===== src/rtl/rose_stim_gen.sv =====
// Stimulus generator and scorer for a rose checker; ROSE_STIM_FAILCHK_EN
// additionally requires fail_in to be the complement of match_in.
module rose_stim_gen (
  input  logic        clk,
  input  logic        rst_n,
  input  logic        start,
  input  logic [15:0] pattern,
  input  logic [15:0] en_pattern,
  input  logic [3:0]  len,
  output logic        signal_out,
  output logic        en_out,
  input  logic        match_in,
  input  logic        fail_in,
  output logic        busy,
  output logic        done,
  output logic [7:0]  pass_cnt,
  output logic [7:0]  err_cnt,
  output logic        err_flag
);

  typedef enum logic [1:0] {
    IDLE,
    RUN,
    DRAIN,
    DONE
  } state_t;

  state_t      state;
  logic [15:0] pat_q;
  logic [15:0] en_q;
  logic [3:0]  len_q;
  logic [3:0]  k;
  logic [3:0]  k_nx;
  logic [3:0]  km1;
  logic        pend_v;
  logic        pend_exp;
  logic        agree;

  assign k_nx = k + 4'd1;
  assign km1  = k - 4'd1;

`ifdef ROSE_STIM_FAILCHK_EN
  assign agree = (match_in == pend_exp) &&
                 (fail_in != match_in);
`else
  logic fail_unused;
  assign fail_unused = fail_in;
  assign agree = (match_in == pend_exp);
`endif

  // pend_* holds the prediction for the bit driven last cycle,
  // scored one cycle later to absorb the checker latency.
  always_ff @(posedge clk or negedge rst_n) begin
    if (!rst_n) begin
      state      <= IDLE;
      pat_q      <= '0;
      en_q       <= '0;
      len_q      <= '0;
      k          <= '0;
      pend_v     <= 1'b0;
      pend_exp   <= 1'b0;
      signal_out <= 1'b0;
      en_out     <= 1'b0;
      busy       <= 1'b0;
      done       <= 1'b0;
      pass_cnt   <= '0;
      err_cnt    <= '0;
      err_flag   <= 1'b0;
    end else begin
      if (pend_v) begin
        if (agree) begin
          if (pass_cnt != 8'hFF)
            pass_cnt <= pass_cnt + 8'd1;
        end else begin
          if (err_cnt != 8'hFF)
            err_cnt <= err_cnt + 8'd1;
          err_flag <= 1'b1;
        end
      end
      unique case (state)
        IDLE: begin
          if (start) begin
            pat_q      <= pattern;
            en_q       <= en_pattern;
            len_q      <= len;
            k          <= '0;
            pass_cnt   <= '0;
            err_cnt    <= '0;
            err_flag   <= 1'b0;
            pend_v     <= 1'b0;
            signal_out <= pattern[0];
            en_out     <= en_pattern[0];
            busy       <= 1'b1;
            state      <= RUN;
          end
        end
        RUN: begin
          pend_v   <= (k != 4'd0);
          pend_exp <= ~pat_q[km1] & pat_q[k] &
                      en_q[km1];
          if (k == len_q) begin
            signal_out <= 1'b0;
            en_out     <= 1'b0;
            state      <= DRAIN;
          end else begin
            k          <= k_nx;
            signal_out <= pat_q[k_nx];
            en_out     <= en_q[k_nx];
          end
        end
        DRAIN: begin
          pend_v <= 1'b0;
          done   <= 1'b1;
          state  <= DONE;
        end
        DONE: begin
          done  <= 1'b0;
          busy  <= 1'b0;
          state <= IDLE;
        end
        default: state <= IDLE;
      endcase
    end
  end

endmodule


===== config.mk =====
export PLATFORM = ihp-sg13g2
export DESIGN_NAME = rose_stim_gen
export DESIGN_NICKNAME = d
export VERILOG_FILES = /design/src/rtl/rose_stim_gen.sv
export SDC_FILE = /design/constraint.sdc
export NUM_CORES = 1
export LEC_CHECK = 0
export ABC_CLOCK_PERIOD_IN_PS = 1200
export BUFFER_PORTS_ARGS = -buffer_cell sg13g2_buf_2
export CORE_MARGIN = 20
export CORE_UTILIZATION = 57
export CTS_CLUSTER_DIAMETER = 200
export DETAILED_ROUTE_END_ITERATION = 8
export PLACE_DENSITY = 0.82
export SETUP_SLACK_MARGIN = 0.5
export SKIP_LAST_GASP = 1
export SLEW_MARGIN = 20
export SYNTH_ARGS = -nofsm -noshare
export SYNTH_HDL_FRONTEND = slang
export SYNTH_SLANG_ARGS = --single-unit

===== constraint.sdc =====
create_clock -name clk -period 1.2 [get_ports clk]
set_input_delay 0.24 -clock clk [delete_from_list [all_inputs] [get_ports clk]]
set_output_delay 0.24 -clock clk [all_outputs]
set_load 0.005 [all_outputs]

Yosys cells after proc, flatten, opt, wreduce, memory -nomap -nowiden
Cells that the tools add are included.

storage, ports and cells
  register bits = 65
  output and inout port bits = 21

cells by class
  reductions and logical operators = 12
  bitwise operators = 3
  order comparisons = 3
  equal/unequal tests = 10
  muxes and demuxes = 41
  add/subtract/negate cells = 4

operators by type and width
  operator                                             number
  two-way mux 8 bit                                    10
  binary-select mux 1 bit (select 4 bit)               5
  adder 8 x 1 -> 8 bit (second input constant)         2
  inequality test 8 bit (second input constant)        2
  < comparator 4 x 5 -> 1 bit (second input constant)  3
  two-way mux 1 bit                                    15
  AND reduction 2 bit                                  5
  two-way mux 4 bit                                    2
  one-hot mux 1 bit (2 select lines)                   4
  one-hot mux 2 bit (4 select lines)                   1
  one-hot mux 4 bit (2 select lines)                   1
  inequality test 2 bit (second input constant)        3
  nonzero test 2 bit                                   3
  adder 4 x 1 -> 4 bit (second input constant)         1
  == test 2 bit (second input constant)                2
  == test 4 bit                                        1
  two-way mux 2 bit                                    2
  nonzero test 4 bit                                   1
  subtractor 4 x 1 -> 4 bit (second input constant)    1
  one-hot mux 1 bit (3 select lines)                   1
  AND reduction 3 bit                                  1
  nonzero test 3 bit                                   1
  bitwise AND 1 bit                                    2
  == test 2 x 1 -> 1 bit (second input constant)       1
  3 further kinds                                      3

Depth between registers and ports, before layout
Gate-level depths: netlist of the first run.

  depth in word-level cells = 6
  depth in mapped cells = 8
  mapped depth without buffers = 6

Worst setup path after synthesis of the first run
OpenSTA, ideal clock, no wires.

  path kind = input to register
  start = input port match_in
  end = register err_cnt[5]
  buffers on the path = 0
  slack = 102 ps
  data arrival time = 982 ps
  cell stages on the path = 6
  path through = xnor2_1 nor2b_2 and4_1 nand3_1 mux2_1 and2_1

on the way
  cells in the longest elaborated chain, start to end = 5

RTL lines
  element                RTL line  RTL
  start, declared        12        input logic match_in,
  == test 1 bit (*)      48        assign agree = (match_in == pend_exp);
  two-way mux 8 bit (*)  71        if (agree) begin
  two-way mux 8 bit (*)  70        if (pend_v) begin
  two-way mux 8 bit      82        if (start) begin
  two-way mux 8 bit (*)  80        unique case (state)
  end signal, assigned   76        err_cnt <= err_cnt + 8'd1;
  end, declared          17        output logic [7:0] err_cnt,

Mark *: on every way between the ends. The rest lies on a longest branch, timed or not.
A chain may end at the register's enable or synchronous reset.

Worst setup path in the final report of the first run
  start = register k[0]
  end = register pend_exp

on the way
  cells in the longest elaborated chain, start to end = 6

RTL lines
  element                                  RTL line  RTL
  start, declared                          32        logic [3:0] k;
  start signal, assigned                   106       k <= k_nx;
  subtractor 4 x 1 -> 4 bit                40        assign km1 = k - 4'd1;
  binary-select mux 1 bit (select 4 bit)   99        pend_exp <= ~pat_q[km1] & pat_q[k] &
  two-way mux 1 bit (not written as such)  99
  inverter 1 bit                           99
  bitwise AND 1 bit                        99
  bitwise AND 1 bit (*)                    99
  end signal, assigned                     99
  end, declared                            36        logic pend_exp;

Mark *: on every way between the ends. The rest lies on a longest branch, timed or not. The select of a mux whose other input is x is not followed.

==> qor.txt, run 1 <==
Skew-Pair Late Insertion Delay: 340 ps
Mean Syn Cell Area: 19.2 sq um
total CTS buffers: 17
Ant. Diodes: 0
peak clock frequency supported by timing: 0.808 GHz
leftover overflow at the end of global routing: 0
synthesized area: 6230 sq um
largest fanout on the critical path: 5
Placement Setup Slack: 46.0 ps
Pins Over Slew Limit: 0
number of antenna violations at the first check in global routing: 0
combined area of the multi-input logic cells: 2990 sq um
core region area: 10,200 sq um
maximum level of the CTS H-tree: 4
iteration-0 DRC count of the detailed router: 466
share of the clock period used by the worst path: 1.03
Setup violations, final: 1
Sum Neg Setup Slack: -37.6 ps
routed length per instance: 32.3 microns
number of clock sinks seen by CTS: 65
Startpoint Class: flip-flop
clock period minus worst slack: 1240 ps
starting density of the core: 0.608
area of all placed cells without fillers: 8730 sq um
Final Hold Fails: 0
violations in the final reports: max-fanout violations, negative setup slack
switching power: 3.16 mW
Cell Chain, Critical Path: buf_8 -> buf_8 -> nand3_1 -> a21oi_1 -> a221oi_1 -> a22oi_1 -> nand2_1 -> a21o_1
placed instance area: 7110 sq um
half-perimeter wire length of the detailed placement result: 9.19 mm
number of vias after detailed routing: 3,603
share of synthesized area occupied by flip-flops and latches: 0.511
maximum vdd drop: 19,800 uV
number of max-cap violations: 0
number of cells in the finished layout apart from fillers: 531
Worst EP required: 1420 ps
vias in the first global route: 3,131
overall die area: 20,900 sq um
Least-Margin Pin Slew: 303 ps
Layout Nets: 559
leading cell type in the layout, fill and taps excluded: buf_1
run status: finished, violations left
Sequential Area: 3230 sq um
clock tree from TritonCTS: built
min-delay worst type: input pin to flip-flop
internal power: 7.67 mW
fraction of power consumed by sequential logic: 0.445
most prevalent standard cell on the critical path: buf_8
fraction of layout instances using a drive strength above 1: 0.341
Total Routed Length: 17.1 mm
Power Density: 1240 nW/um^2
leakage power summed over all cells: 191 nW
RSZ-0062 raised after global routing: true
Clock power frac: 0.158
first-pass GRT wire length: 21.4 mm
first-pass iteration count of the detailed router: 4
Via-to-Cell Ratio: 6.79
Routed Antenna Nets: 0
Slowest cell on crit path: dfrbpq_2
highest-count cells in the layout ignoring fill and taps: 90 x buf_1, 75 x buf_2, 46 x mux2_1, 41 x dfrbpq_1, 33 x buf_8
synth warn: 1
synth unique cells: 30
largest stage delay on the critical path: 230 ps
delay-heaviest family, CP: compound AO/OA/AOI/OAI gates
DR DRC count: 0
net switching fraction of the power: 0.292
pin count of the biggest net entering global routing: 17
clock transition at the registers of the reported paths: 40 ps
number of instances in the synthesized netlist: 325
synthesized net count: 366
CP arrival: 1460 ps
total track usage: 0.0909
Ports: 62
Taps Inserted: 0
Area growth, synth to finish: 40.2%
placer's final routability congestion estimate: 0.499
Crit Path Class: flip-flop to flip-flop
Layout Skew: 4.09 ps
number of max-fanout violations in the final report: 1
max_slew headroom: 0.879
number of fillers in the final layout: 286
die height: 145 microns
crit path setup slack, layout: -37.6 ps
share of total power in combinational logic: 0.397
CP endpoint kind: flip-flop
Port Buf Inserts: 60
buffers and inverters on the worst path: 2
die span in x: 145 microns
CTS Root Cell: buf_4
number of flip-flops and latches in the synthesized netlist: 65
number of cells in the design after placement: 420
number of buffers between clock root and the deepest sink: 2
cell row count: 26
-- tightest hold or removal path: cells and delay by family --
kind	cells	cell delay, ps
simple gates	1	40
compound gates	1	40
buf+inv	1	60
-- cells in the mapped netlist --
cell type / count / area share
a21o_1: 5 / 0.010
mux2_1: 46 / 0.13
nand2_1: 16 / 0.019
dfrbpq_1: 65 / 0.51
or2_1: 1 / 0.0015
buf_2: 8 / 0.012
buf_4: 1 / 0.0023
nor4_1: 1 / 0.0017
nand4_1: 1 / 0.0017
nor2_1: 21 / 0.024
nand3_1: 13 / 0.019
xnor2_1: 7 / 0.016
mux4_1: 7 / 0.043
xor2_1: 4 / 0.0093
buf_1: 6 / 0.0070
and4_1: 2 / 0.0047
nor2b_2: 1 / 0.0020
nand2b_1: 20 / 0.029
nor3_1: 5 / 0.0073
nor2b_1: 6 / 0.0087
a21oi_1: 28 / 0.041
nor2_2: 1 / 0.0017
and3_1: 1 / 0.0020
and2_1: 8 / 0.012
buf_8: 2 / 0.0076
a22oi_1: 8 / 0.014
o21ai_1: 27 / 0.039
nand3b_1: 2 / 0.0041
a221oi_1: 3 / 0.0070
inv_1: 9 / 0.0079
-- sequential cells by signal, indices dropped and copies added (netlist names), 2 cells and up --
register and cells:
err_cnt 8, pass_cnt 8, pat_q 16, len_q 4, en_q 16, k 4
state 2
-- logic make-up (layout without fill, tap and decap cells) --
group | after synthesis | count (layout) | synth area share
buffers and inverters | 26 | 232 | 0.0364
AOI/OAI and AO/OA | 71 | 71 | 0.111
muxes | 53 | 53 | 0.177
DFF | 65 | 65 | 0.511
and+or+nand+nor | 99 | 99 | 0.138
xor gates and xnor gates | 11 | 11 | 0.0256
-- per-layer routing --
metal / up-vias / wire length, microns / part of all wire / GRT usage
Metal5: - / 20 / 0.0012 / 0
Metal4: 2 / 2050 / 0.12 / 0.0103
Metal3: 283 / 6340 / 0.37 / 0.127
Metal2: 1698 / 8720 / 0.51 / 0.242
Metal1: 1620 / - / - / -
-- layout make-up --
type                       instances  area share
timing repair buffer             191       0.228
inverter                           9     0.00561
sequential                        65       0.370
multi-input combinational        234       0.342
clock buffer                      17      0.0449
clock inverter                    15     0.00936
-- final timing paths --
check	start	end	slack (ps)	cells past startpoint
max	k[0]	pend_exp	-40	8
max reg2reg	k[0]	pend_exp	-40	8
min in group asynchronous	rst_n	pass_cnt[7]	130	1
min	pattern[14]	pat_q[14]	70	3
max in group asynchronous	rst_n	err_cnt[6]	710	2
min reg2reg	done	done	330	2
-- power by group through the flow --
stage	sequential (mW)	combinational, mW	clock, mW
after floorplan	4.53	2.57	0
after global placement	4.71	2.88	0
after detailed placement	4.74	2.97	0
after CTS	4.73	3.54	1.69
after global routing	4.89	4.55	1.81
final	4.81	4.30	1.71
-- timing repair --
item / CTS / global route
endpoints found under the setup margin: 85 / 84
pin swaps: 18 / 21
hold buffers: 0 / 0
gates resized for setup: 58 / 39
setup buffers: 48 / 31
-- metrics by stage --
stage / hold WS (ps) / total power, mW / utilization
final: 73.3 / 10.8 / 0.853
after global routing: 50.9 / 11.2 / 0.853
after CTS: 63.4 / 9.95 / 0.807
after detailed placement: 284 / 7.72 / 0.695
after global placement: 282 / 7.60 / 0.695
after floorplan: 277 / 7.10 / -
(Power assumes the default switching activity.)
==> inputs of run 2 (changes only) <==
ABC_AREA = 1   (was unset)
CORE_UTILIZATION = 56   (was 57)
PLACE_DENSITY = 0.81   (was 0.82)
==> qor.txt, run 2 <==
run status: finished, violations left
violations in the final reports: max-fanout violations, negative setup slack
Slowest cell on crit path: dfrbpq_2
max_slew headroom: 0.900 (+0.0203)
Least-Margin Pin Slew: 252 ps (-50.8 ps)
leftover overflow at the end of global routing: 0 (unchanged)
die span in x: 145 microns (+0.18%)
RSZ-0062 raised after global routing: true
total CTS buffers: 17 (unchanged)
Ant. Diodes: 0 (unchanged)
Post-synth top flop: dfrbpq_1
number of max-cap violations: 0 (unchanged)
Pins Over Slew Limit: 0 (unchanged)
highest-count cells in the layout ignoring fill and taps: 74 x buf_2, 69 x buf_1, 45 x dfrbpq_1, 43 x inv_1, 40 x nand2_1
maximum vdd drop: 16,200 uV (-18%)
largest registers: en_q: 16 flops, pat_q: 16 flops
Via-to-Cell Ratio: 6.65 (-1.9%)
first-pass GRT wire length: 22.6 mm (+5.9%)
die height: 145 microns (+0.18%)
placer's final routability congestion estimate: 0.523 (+4.8%)
number of vias after detailed routing: 3,806 (+5.6%)
cts hold-fix bufs: 0 (unchanged)
peak clock frequency supported by timing: 0.740 GHz (-8.5%)
maximum level of the CTS H-tree: 4 (unchanged)
synth unique cells: 26 (-13%)
CP endpoint kind: flip-flop
synthesized area: 6150 sq um (-1.3%)
Mean Syn Cell Area: 16.1 sq um (-16%)
Total Routed Length: 17.4 mm (+1.7%)
Startpoint Class: flip-flop
number of fillers in the final layout: 352 (+23%)
Worst EP required: 1410 ps (about the same)
Skew-Pair Late Insertion Delay: 340 ps (about the same)
DR DRC count: 0 (unchanged)
Routed Antenna Nets: 0 (unchanged)
area share of the largest cell type after synthesis: 0.518 (+0.00647)
clock tree from TritonCTS: built
Crit Path Class: flip-flop to flip-flop
number of cells in the finished layout apart from fillers: 572 (+7.7%)
number of antenna violations at the first check in global routing: 0 (unchanged)
CP arrival: 1560 ps (+100 ps)
leading post-synthesis cells by cell area: dfrbpq_1 52%, mux2_1 7.1%, nand2_1 6.7%, a21oi_1 5.8%, o21ai_1 4.6%
core region area: 10,600 sq um (+3.8%)
worst hold margin: 81.1 ps (+7.82 ps)
synthesized net count: 424 (+16%)
CTS Root Cell: buf_4
dominant cell by count in the synthesized netlist: dfrbpq_1
cell row count: 27 (+3.8%)
vias in the first global route: 3,470 (+11%)
Ports: 62 (unchanged)
routed length per instance: 30.5 microns (-5.5%)
final standard cell utilization of the core: 0.829 (-0.0234)
Final Hold Fails: 0 (unchanged)
list of most frequent post-synthesis cells: 65 x dfrbpq_1, 57 x nand2_1, 39 x a21oi_1
most prevalent standard cell on the critical path: nand3_1
Area growth, synth to finish: 43.3%
first-pass iteration count of the detailed router: 5 (+1)
number of cells in the design after placement: 468 (+11%)
share of synthesized area occupied by flip-flops and latches: 0.518 (+0.00647)
Taps Inserted: 0 (unchanged)
number of clock sinks seen by CTS: 65 (unchanged)
Layout Nets: 600 (+7.3%)
synth warn: 1 (unchanged)
share of the clock period used by the worst path: 1.13 (+0.0953)
clock transition at the registers of the reported paths: 40 ps (about the same)
Setup violations, final: 6 (+5)
half-perimeter wire length of the detailed placement result: 9.12 mm (-0.65%)
leakage power summed over all cells: 206 nW (+7.8%)
Port Buf Inserts: 60 (unchanged)
largest area contributor in the synthesized netlist: dfrbpq_1
Cell Chain, Critical Path: buf_8 -> nand2_2 -> nor2_2 -> nand2_1 -> nand2_2 -> nand2b_1 -> nand3_1 -> nand3_1 -> nand3_1 -> a21oi_1
Layout Skew: 6.53 ps (+2.43 ps)
largest stage delay on the critical path: 250 ps (+20 ps)
total track usage: 0.0962 (+0.00538)
fraction of layout instances using a drive strength above 1: 0.388 (+0.0472)
pin count of the biggest net entering global routing: 17 (unchanged)
iteration-0 DRC count of the detailed router: 398 (-15%)
number of buffers between clock root and the deepest sink: 2 (unchanged)
number of max-fanout violations in the final report: 1 (unchanged)
overall die area: 21,000 sq um (+0.37%)
number of instances in the synthesized netlist: 383 (+18%)
Power Density: 1220 nW/um^2 (-1.6%)
number of flip-flops and latches in the synthesized netlist: 65 (unchanged)
Sum Neg Setup Slack: -437 ps (-400 ps)
starting density of the core: 0.578 (-0.0299)
largest fanout on the critical path: 8 (+3)
clock period minus worst slack: 1350 ps (+114 ps)
min-delay worst type: input pin to flip-flop
leading cell type in the layout, fill and taps excluded: buf_2
crit path setup slack, layout: -152 ps (-114 ps)
-- run 2: timing repair --
| action | 4_1_cts | 5_1_grt |
|---|---|---|
| gates resized for setup | 92 | 29 |
| cloned | 0 | 0 |
| setup buffers | 59 | 13 |
| setup endpoints to repair | 84 | 85 |
| pin swaps | 23 | 19 |
-- run 2: cell families after synthesis --
group                     count (synthesis)  synth area share
and+or+nand+nor                         158             0.216
DFF                                      65             0.518
AOI/OAI and AO/OA                        73             0.109
muxes                                    24            0.0708
xor gates and xnor gates                 14            0.0330
buffers and inverters                    49            0.0537
-- run 2: layout make-up --
class	instances	area (sq um)	area share
Clock buffer	17	392	0.0445
Inverter	38	243	0.0276
Timing Repair Buffer	168	1980	0.225
Clock inverter	15	81.6	0.00926
Sequential cell	65	3220	0.365
Multi-Input combinational cell	269	2890	0.328
-- run 2: final timing paths --
kind,start,end,slack [ps],cells past startpoint
min in group asynchronous,rst_n,pend_exp,160,1
max,k[0],signal_out,-150,10
min reg2reg,pat_q[4],pat_q[4],310,2
max in group asynchronous,rst_n,pat_q[4],670,3
min,pattern[9],pat_q[9],80,3
max reg2reg,k[0],signal_out,-150,10
-- run 2: worst max-delay path, delay by kind of cell, from the launching register on --
family	cells	cell delay [ps]
compound gates	1	80
buf+inv	1	110
flops	1	250
simple gates	8	780
-- run 2: stage by stage --
step | total power [mW] | cell area, sq um | worst slack (ps)
6_report | 10.8 | 8810 | -152
5_1_grt | 11.2 | 8810 | -203
4_1_cts | 10.0 | 8530 | 46.2
3_5_place_dp | 7.42 | 7000 | 24.0
3_3_place_gp | 7.33 | 7000 | 46.5
2_1_floorplan | 6.77 | 6470 | 181
-- run 2: where the power goes --
part	switching [mW]	total [mW]	internal, mW
Sequential	0.420	4.58	4.16
Clock	0.700	1.74	1.04
Combinational	2.27	4.43	2.16
-- run 2: layer usage --
metal	share of wire	track usage	routed length, microns
Metal4	0.12	0.00900	2070
Metal2	0.51	0.263	8930
Metal5	0.0012	0	21
Metal3	0.37	0.131	6420
==> inputs of run 3 (changes only) <==
--- a/config.mk
+++ b/config.mk
@@ -17,3 +17,2 @@
 export SKIP_LAST_GASP = 1
-export SLEW_MARGIN = 20
 export SYNTH_ARGS = -nofsm -noshare
--- a/constraint.sdc
+++ b/constraint.sdc
@@ -3,2 +3,2 @@
 set_output_delay 0.24 -clock clk [all_outputs]
-set_load 0.005 [all_outputs]
+set_load 0.1 [all_outputs]
==> qor.txt, run 3 (synthesized netlist as in run 2, its figures left out) <==
run status: finished, violations left
violations in the final reports: max-fanout violations, negative setup slack
Area growth, synth to finish: 54.8%
Routed Antenna Nets: 0 (unchanged)
worst hold path stage count: 3 (unchanged)
vias in the first global route: 3,640 (+4.9%)
DR DRC count: 0 (unchanged)
most prevalent standard cell on the critical path: nand3_1
delay-heaviest family, CP: simple AND/OR/NAND/NOR gates
number of clock sinks seen by CTS: 65 (unchanged)
number of cells in the finished layout apart from fillers: 581 (+1.6%)
max_slew headroom: 0.885 (-0.0145)
first-pass GRT wire length: 25.8 mm (+14%)
Total Routed Length: 20.7 mm (+19%)
Crit Path Class: flip-flop to flip-flop
leftover overflow at the end of global routing: 0 (unchanged)
number of vias after detailed routing: 4,065 (+6.8%)
leakage power summed over all cells: 198 nW (-3.8%)
number of max-cap violations: 0 (unchanged)
share of total power in combinational logic: 0.477 (+0.065)
half-perimeter wire length of the detailed placement result: 9.33 mm (+2.3%)
Skew-Pair Late Insertion Delay: 340 ps (about the same)
Worst Setup SP: k[0]
Worst EP required: 1410 ps (about the same)
Port Buf Inserts: 60 (unchanged)
clock period minus worst slack: 1380 ps (+26.7 ps)
total CTS buffers: 17 (unchanged)
number of fillers in the final layout: 234 (-34%)
power consumption: 12.4 mW (+15%)
maximum level of the CTS H-tree: 4 (unchanged)
clock transition at the registers of the reported paths: 30 ps (about the same)
number of cells in the design after placement: 467 (-0.21%)
number of max-fanout violations in the final report: 1 (unchanged)
number of antenna violations at the first check in global routing: 0 (unchanged)
Via-to-Cell Ratio: 7.00 (+5.2%)
die span in x: 145 microns (unchanged)
Setup violations, final: 9 (+3)
CP endpoint kind: flip-flop
core region area: 10,600 sq um (unchanged)
startpoint of the worst-slack reg-to-reg timing path: k[0]
first-pass iteration count of the detailed router: 7 (+2)
worst min-delay path startpoint: pattern[9]
Cell Chain, Critical Path: nand3_1 -> nand2_2 -> nand2_2 -> buf_1 -> nand2b_1 -> nand3_1 -> nand3_1 -> nand3_1 -> a21oi_1
number of buffers between clock root and the deepest sink: 2 (unchanged)
Sum Neg Setup Slack: -786 ps (-349 ps)
Ant. Diodes: 0 (unchanged)
Pins Over Slew Limit: 0 (unchanged)
overall die area: 21,000 sq um (unchanged)
min-delay worst type: input pin to flip-flop
die height: 145 microns (unchanged)
CP Depth: 9 (-1)
Clock power frac: 0.143 (-0.019)
fraction of layout instances using a drive strength above 1: 0.434 (+0.0456)
peak clock frequency supported by timing: 0.725 GHz (-1.9%)
Ports: 62 (unchanged)
worst hold margin: 72.6 ps (-8.48 ps)
net switching fraction of the power: 0.363 (+0.0473)
iteration-0 DRC count of the detailed router: 514 (+29%)
CP arrival: 1590 ps (+30 ps)
largest registers: en_q: 16 flops, pat_q: 16 flops
Least-Margin Pin Slew: 288 ps (+36.5 ps)
cell row count: 27 (unchanged)
placer's final routability congestion estimate: 0.519 (-0.76%)
pin count of the biggest net entering global routing: 17 (unchanged)
Slowest cell on crit path: dfrbpq_2
Power Density: 1300 nW/um^2 (+6.8%)
highest-count cells in the layout ignoring fill and taps: 68 x buf_1, 65 x buf_2, 40 x inv_1, 39 x dfrbpq_1, 36 x buf_8
Startpoint Class: flip-flop
Layout Skew: 4.05 ps (-2.48 ps)
Layout Nets: 609 (+1.5%)
Final Hold Fails: 0 (unchanged)
internal power: 7.90 mW (+7.3%)
largest fanout on the critical path: 8 (unchanged)
switching power: 4.50 mW (+33%)
fraction of power consumed by sequential logic: 0.380 (-0.046)
Taps Inserted: 0 (unchanged)
largest stage delay on the critical path: 230 ps (-20 ps)
CTS Root Cell: buf_4
starting density of the core: 0.578 (unchanged)
final standard cell utilization of the core: 0.895 (+0.0661)
total track usage: 0.111 (+0.0151)
depth of the most critical reg-to-reg path: 9 (-1)
crit path setup slack, layout: -179 ps (-26.7 ps)
buffers and inverters on the worst path: 1 (unchanged)
routed length per instance: 35.6 microns (+17%)
RSZ-0062 raised after global routing: true
maximum vdd drop: 14,400 uV (-11%)
share of the clock period used by the worst path: 1.15 (+0.0222)
leading cell type in the layout, fill and taps excluded: buf_1
clock tree from TritonCTS: built
## run 3: cell count changes in the layout (fill, tap and decap cells not counted), sizes merged
cell  change
buf       +9
## run 3: what timing repair did
| action | 4_1_cts | 5_1_grt |
|---|---|---|
| setup buffers | 54 | 28 |
| endpoints found under the setup margin | 85 | 86 |
| pin swaps | 30 | 31 |
| hold buffers | 0 | 0 |
| resized for setup | 132 | 41 |
## run 3: final timing paths
kind                       slack [ps]          to
max                              -180  signal_out
min                                70    pat_q[9]
max reg2reg                      -180  signal_out
min reg2reg                       320    en_q[10]
max in group asynchronous         660  err_cnt[1]
min in group asynchronous         180  err_cnt[7]
## run 3: stage by stage
stage | cell area (sq um) | setup slack [ps]
after floorplan | 6520 | 181
after global placement | 7050 | 58.4
after detailed placement | 7050 | 8.91
after CTS | 9070 | 60.6
after global routing | 9520 | -238
final | 9520 | -179
## run 3: layer usage
metal / vias up / routed length, microns / track usage
Metal1: 1707 / - / -
Metal2: 1915 / 9610 / 0.295
Metal3: 427 / 7100 / 0.147
Metal4: 16 / 3910 / 0.0263
Metal5: - / 70 / 0
## run 3: power groups by stage
stage	registers [mW]	logic [mW]	clock network, mW
6_report	4.71	5.91	1.77
5_1_grt	4.75	6.14	1.87
4_1_cts	4.63	4.78	1.71
3_5_place_dp	4.62	3.49	0
3_3_place_gp	4.59	3.37	0
2_1_floorplan	5.07	2.33	0
## run 3: worst reg2reg max path: cells and delay by family (launching register included)
kind / cells / stage delay, ps
compound gates: 1 / 90
buf+inv: 1 / 120
flops: 1 / 230
simple gates: 7 / 820
## run 3: layout make-up
| cell class | count | area (sq um) | share of cell area |
|---|---|---|---|
| inverters | 38 | 252 | 0.0265 |
| clock inverters | 15 | 81.6 | 0.00858 |
| multi-input cells | 269 | 2950 | 0.310 |
| clock buffers | 17 | 392 | 0.0412 |
| flip-flops and latches | 65 | 3230 | 0.340 |
| repair buffers | 177 | 2610 | 0.275 |
